$ cat config.mk
export PLATFORM = ihp-sg13g2
export DESIGN_NAME = fetch_ctrl
export DESIGN_NICKNAME = d
export VERILOG_FILES = /design/src/rtl/fetch_ctrl.sv
export SDC_FILE = /design/constraint.sdc
export NUM_CORES = 1
export LEC_CHECK = 0
export BUFFER_PORTS_ARGS = -buffer_cell sg13g2_buf_4
export CAP_MARGIN = 20
export CORE_MARGIN = 18
export CORE_UTILIZATION = 37
export DETAILED_ROUTE_END_ITERATION = 8
export REMOVE_ABC_BUFFERS = 1
export SLEW_MARGIN = 20
export SYNTH_ARGS = -nofsm -noshare
export SYNTH_HDL_FRONTEND = slang
export SYNTH_SLANG_ARGS = --single-unit
$ cat constraint.sdc
create_clock -name clk_i -period 0.95 [get_ports clk_i]
set_input_delay 0.1425 -clock clk_i [delete_from_list [all_inputs] [get_ports clk_i]]
set_output_delay 0.1425 -clock clk_i [all_outputs]
set_load 0.02 [all_outputs]
$ cat src/rtl/fetch_ctrl.sv
// fetch_ctrl: IF-stage fetch sequencer, one outstanding imem request, DEPTH-entry buffer toward decode.
// Define FETCH_CTRL_BYPASS_EN to hand a response to decode in its arrival cycle when the buffer is empty.
module fetch_ctrl #(
  parameter int DEPTH = 2
) (
  input  logic        clk_i,
  input  logic        arstn_i,
  input  logic [31:0] pc_i,
  output logic        pc_en_o,
  output logic        tk_brnch_o,
  output logic [31:0] target_o,
  input  logic        redirect_i,
  input  logic [31:0] redirect_target_i,
  output logic        imem_req_o,
  output logic [31:0] imem_addr_o,
  input  logic        imem_gnt_i,
  input  logic        imem_rvalid_i,
  input  logic [31:0] imem_rdata_i,
  output logic        id_valid_o,
  output logic [31:0] id_instr_o,
  output logic [31:0] id_pc_o,
  input  logic        id_ready_i
);
  localparam int CW = $clog2(DEPTH) + 1;
  localparam int PW = DEPTH > 1 ? $clog2(DEPTH) : 1;
  localparam logic [CW-1:0] FULL = CW'(DEPTH);
  localparam logic [PW-1:0] LAST = PW'(DEPTH - 1);

  typedef enum logic [1:0] {IDLE, REQ, WAIT, DRAIN} state_e;

  state_e        state_q, state_d;
  logic [31:0]   pending_pc_q, pending_pc_d;
  logic [CW-1:0] count_q, count_d;
  logic [PW-1:0] rd_ptr_q, rd_ptr_d, wr_ptr_q, wr_ptr_d;
  logic [31:0]   instr_q [DEPTH];
  logic [31:0]   ipc_q [DEPTH];
  logic          push, bypass, buf_push, buf_pop;

  assign imem_addr_o = pc_i;

  always_comb begin
    state_d      = state_q;
    pending_pc_d = pending_pc_q;
    imem_req_o   = 1'b0;
    push         = 1'b0;
    tk_brnch_o   = redirect_i && state_q != IDLE;
    target_o     = tk_brnch_o ? redirect_target_i : '0;
    case (state_q)
      IDLE: state_d = REQ;
      REQ: begin
        imem_req_o = !redirect_i && count_q < FULL;
        if (imem_req_o && imem_gnt_i) begin
          pending_pc_d = pc_i;
          state_d      = WAIT;
        end
      end
      WAIT: begin
        push    = imem_rvalid_i && !redirect_i;
        state_d = imem_rvalid_i ? REQ : redirect_i ? DRAIN : WAIT;
      end
      default: state_d = imem_rvalid_i ? REQ : DRAIN;
    endcase
    pc_en_o = tk_brnch_o || (imem_req_o && imem_gnt_i);
  end

`ifdef FETCH_CTRL_BYPASS_EN
  assign bypass = push && count_q == '0;
`else
  assign bypass = 1'b0;
`endif

  assign id_valid_o = count_q != '0 || bypass;
  assign id_instr_o = bypass ? imem_rdata_i : instr_q[rd_ptr_q];
  assign id_pc_o    = bypass ? pending_pc_q : ipc_q[rd_ptr_q];
  // A bypassed word that decode takes right away never occupies a slot.
  assign buf_push   = push && !(bypass && id_ready_i);
  assign buf_pop    = id_ready_i && count_q != '0 && !tk_brnch_o;

  always_comb begin
    wr_ptr_d = buf_push ? (wr_ptr_q == LAST ? '0 : wr_ptr_q + 1'b1) : wr_ptr_q;
    rd_ptr_d = buf_pop ? (rd_ptr_q == LAST ? '0 : rd_ptr_q + 1'b1) : rd_ptr_q;
    count_d  = tk_brnch_o ? '0 : count_q + CW'(buf_push) - CW'(buf_pop);
  end

  always_ff @(posedge clk_i or negedge arstn_i) begin
    if (!arstn_i) begin
      state_q      <= IDLE;
      pending_pc_q <= '0;
      count_q      <= '0;
      rd_ptr_q     <= '0;
      wr_ptr_q     <= '0;
      instr_q      <= '{default: '0};
      ipc_q        <= '{default: '0};
    end else begin
      state_q      <= state_d;
      pending_pc_q <= pending_pc_d;
      count_q      <= count_d;
      rd_ptr_q     <= rd_ptr_d;
      wr_ptr_q     <= wr_ptr_d;
      if (buf_push) begin
        instr_q[wr_ptr_q] <= imem_rdata_i;
        ipc_q[wr_ptr_q]   <= pending_pc_q;
      end
    end
  end
endmodule

Word-level counts from Yosys, hierarchy flattened
Index checks and enable logic that the tools add are counted.
- add/sub/neg operators: 4
- $mul: 0
- divide/modulo/power cells: 0
- order comparisons: 4
- equal/unequal tests: 3
- shift-type cells: 0
- mux-type cells: 21
- bitwise logic cells: 2
- reduce and logical (&&, ||, !) cells: 15
- operators by type and width (kind ; count):
    32-bit two-way mux ; 8
    64-bit bitwise mux ; 2
    32-bit demux with 1-bit select ; 1
    1-bit logical AND ; 8
    2-bit two-way mux ; 4
    2-bit one-hot mux with 3 select lines ; 1
    1-bit two-way mux ; 5
    2-bit greater-or-equal comparator, second input constant ; 2
    1-bit inverter with 2-bit output ; 2
    2-bit nonzero test ; 2
    1-bit adder, second input constant ; 2
    2-bit by 1-bit adder with 2-bit output ; 1
    2-bit by 1-bit equality test with 1-bit output, second input constant ; 1
    2-bit equality test, second input constant ; 1
    1-bit logical NOT ; 2
    2-bit logical NOT ; 1
    2-bit by 1-bit less-than comparator with 1-bit output, second input constant ; 1
    2-bit less-than comparator, second input constant ; 1
    2-bit != test, second input constant ; 1
    2-bit AND reduction ; 1
    2-bit by 1-bit subtractor with 2-bit output ; 1
    1-bit logical OR ; 1
- bits in registers: 166
- bits in latches: 0
- memory bits (writable): 0
- ROM bits: 0
- output and inout port bits: 132
- logic and storage cells: 58
- memories kept: 0

Depth between registers and ports, before layout
- word-level depth: 6
- depth in mapped cells: 5

Least setup slack after synthesis
Ideal clock, no wire load.
- path kind: register to register
- start point: reg state_q[1]
- end point: reg ipc_q[32] in the netlist's numbering
- library setup time: 0.122 ns
- arrival time: 0.832 ns
- data required time: 0.828 ns
- path slack: -0.004 ns
- cell stages (with the launch flop): 6
- period minus slack after synthesis: 0.954 ns
- cell sequence: dfrbpq_1 nor2b_2 and3_1 buf_8 buf_8 mux2_1
- longest elaborated chain between the ends: 2
- RTL lines (element ; RTL line ; source):
    from (decl) ; 31 ; state_e state_q, state_d;
    from (signal assigned) ; 95 ; state_q <= state_d;
    2-bit equality test ; 48 ; case (state_q)
    1-bit two-way mux ; 48 ;
    to (signal, indexed assignment) ; 102 ; ipc_q[wr_ptr_q] <= pending_pc_q;
    to (decl) ; 36 ; logic [31:0] ipc_q [DEPTH];
Every way passes these cells.
A chain may end at the register's enable or synchronous reset.

Worst setup path in the final report
- start point: reg state_q[1]
- end point: out target_o[28]
- longest elaborated chain between the ends: 3
- RTL lines (element ; RTL line ; source):
    2-bit nonzero test ; 46 ; tk_brnch_o = redirect_i && state_q != IDLE;
    1-bit logical AND ; 46 ;
    32-bit two-way mux ; 47 ; target_o = tk_brnch_o ? redirect_target_i : '0;
    to (decl) ; 11 ; output logic [31:0] target_o,
Every way passes these cells.

==> run metrics <==
synthesized area per cell=between 20 and 30 µm²; failing checks=fanout limit, setup timing; Critical Path Most Common Cell=sg13g2_buf_8; sequential group share of total power=approximately half; Detail Route Antenna Nets=0; Chip Height=228 µm; fin cells=926; GRT Util Overall=7.90%; DR vias/cell=approximately 5.7; IR Drop Worst-Case VDD=21.2 mV; IO buf count=233; Worst setup EP type=output port; via count of the first global-routing pass=6123; top flip-flop cell by instance count after synthesis=sg13g2_dfrbpq_1; result of the run=finished with violations; Sw Ratio=18.9%; Total Die Area=52000 µm²; Sw Pwr=4660 µW; Overflow after GRT=0; count of antenna diodes in the layout=0; number of placed cells counting well taps=777; insertion delay to the later sink of the worst-skew pair=380 ps; CP delay by family, top=buffers and inverters; unrepaired setup endpoints after global routing=yes; final worst clock skew=8.87 ps; floorplan die width=228 µm; start point of the critical path=state_q[1]; total standard cell area after synthesis=13600 µm²; Tapcells=0; kind of path behind the tightest hold check=input port to flop; number of placed I/O pins=234; Total Nets Final=1024; final setup violation count=about 200; shortest period the worst path allows=1360 ps; sequential fraction of the synthesis area=59.6%; number of inserted filler cells in the final layout=approximately 1600; total number of clock tree sinks=166; synth warn=1; combined buffer and inverter count along the critical path=5; worst hold slack across all endpoints=143 ps; clock edge transition at the registers on the reported setup and hold paths=about 30 ps; fmax=736 MHz; Power Dens Cells=1130 nW/µm²; number of max-fanout violations in the final report=1; largest cells by area after synthesis=sg13g2_dfrbpq_1, sg13g2_mux2_1, sg13g2_and2_1, sg13g2_buf_1, sg13g2_buf_16; crit-path max cell delay=170 ps; Std-Cell Core Area=between 30000 and 40000 µm²; leading area contributor after synthesis=sg13g2_dfrbpq_1; maximum number of pins on one net before global-route repair=17; instance count of the mapped netlist=515; Clock H-tree levels=5; number of antenna violations at the first check in global routing=0; global-route wire length before repair=about 47 mm; drt initial violations=around 190; required time at the worst-slack endpoint=810 ps; area of all placed cells without fillers=roughly 22000 µm²; Internal Power=20000 µW; relative slew slack=roughly 91%; Unique masters post-synth=25; data arrival time of the critical path=approximately 1200 ps; startpoint type of the worst setup path=flop; master cell of the clock root buffer=sg13g2_buf_8; worst reg2reg path startpoint=state_q[1]; power share of the clock group=between 20% and 30%; critical path peak fanout=5; Combinational Power Share=21.2%; slowest cell on the critical path=sg13g2_dfrbpq_1; leakage power of the design=roughly 1.2 µW; ranking of synthesized cells by instance count=sg13g2_mux2_1, sg13g2_dfrbpq_1, sg13g2_buf_1; leading cell type by number of instances after synthesis=sg13g2_mux2_1; number of max-capacitance violations reported=0; total count of hold-check failures in the final report=0; worst slew pin tran=226 ps; part of the cycle the worst path needs=143%; first-pass iteration count of the detailed router=4; start-to-end type of the worst setup path=flop to output port; Max Root-Sink Buffers=3; estimated wirelength of the detail-placed design=22.7 mm; total placed instance area=approximately 18000 µm²; effective utilization at floorplan=37.7%; number of CTS-inserted buffers=49; least setup slack across all paths after layout=-409 ps; DR DRC count=0; wire per inst=between 30 and 40 µm; final max-slew violation count=0; final weighted congestion in routability-driven placement=between 0.6 and 0.7; worst min-delay path startpoint=redirect_i; total via count in the routed design=around 5200; Yosys reg bits=166; post-synth top area share=59.6%; share of layout cells above drive strength 1=around 42%; CTS tree=built; area added between synthesis and finish=60.2%; CP Cell Sequence=buf_2, o21ai_1, inv_2, buf_8, buf_1, and2_2, buf_8; Row Count=50; Total Neg Setup Slack=-36490 ps; detailed-route wire length=a little over 30 mm
[layer usage]
metal	wire (µm)	share of wire (%)	GRT usage, %
Metal5	0	0	0
Metal4	346	1.1	0.177
Metal3	14100	46	13.2
Metal2	16300	53	18.8
[flip-flops by register name, summed over array words and instances, names as in the netlist]
signal / count
instr_q: 64
ipc_q: 64
pending_pc_q: 32
count_q: 2
state_q: 2
rd_ptr_q: 1
wr_ptr_q: 1
[power by group through the flow]
stage	combinational, µW	clock [µW]	sequential (µW)
3_3_place_gp	4340	0	12200
6_report	5230	7280	12100
3_5_place_dp	4390	0	12200
2_1_floorplan	2340	0	12200
5_1_grt	5560	7670	12300
4_1_cts	5200	7340	12200
[cell families after synthesis]
family / count (synthesis) / share of synthesized area (%)
mux: 225 / 30.0
flops: 166 / 59.6
compound gates: 7 / 0.505
buf+inv: 65 / 6.21
simple gates: 50 / 3.47
xor+xnor: 2 / 0.213
[tightest hold or removal path: cells and delay by family]
kind,cells,cell delay [ps]
buf+inv,2,150
mux,1,120
compound gates,1,70
[worst paths after layout]
kind | to | slack [ps] | cells after the start
max | target_o[28] | -410 | 7
min | count_q[0] | 140 | 4
max reg2reg | pending_pc_q[20] | -270 | 11
min reg2reg | ipc_q[60] | 310 | 1
max in group asynchronous | ipc_q[9] | 130 | 4
min in group asynchronous | ipc_q[34] | 390 | 2
[layout make-up]
| cell class | instances | area, µm² | share of cell area [%] |
|---|---|---|---|
| flip-flops and latches | 166 | 8140 | 37.2 |
| repair buffers | 416 | 7450 | 34.1 |
| multi-input cells | 284 | 4700 | 21.5 |
| clock buffers | 49 | 1500 | 6.88 |
| clock inverters | 6 | 32.7 | 0.149 |
| inverters | 5 | 30.8 | 0.141 |
[metrics by stage]
step | total power (µW) | util, % | worst slack (ps)
finish | 24700 | 60.4 | -409
detailed placement | 16600 | 48.4 | -94.9
global route | 25500 | 60.4 | -510
global placement | 16500 | 48.4 | -84.8
CTS | 24700 | 59.0 | -396
floorplan | 14500 | - | -1990
[cells in the final DEF, fill, tap and decap left out, drive strengths merged, types with 2 or more instances in the layout]
| master | Yosys | layout |
|---|---|---|
| buf | 60 | 396 |
| mux2 | 225 | 225 |
| dfrbpq | 166 | 166 |
| dlygate4sd3 | 0 | 69 |
| and2 | 34 | 34 |
| inv | 5 | 11 |
| o21ai | 3 | 3 |
| a22oi | 3 | 3 |
| nor2b | 2 | 2 |
| nand2b | 2 | 2 |
| nor2 | 2 | 2 |
| and3 | 2 | 2 |
| nand3 | 2 | 2 |
| xnor2 | 2 | 2 |
| or2 | 2 | 2 |
[repair_timing]
item,in CTS,in global routing
endpoints found under the setup margin,200,256
pin swaps,15,13
hold endpoints to repair,100,0
hold buffers,69,0
setup buffers,19,11
resized for setup,85,43
Power figures use the tool's default switching activity.
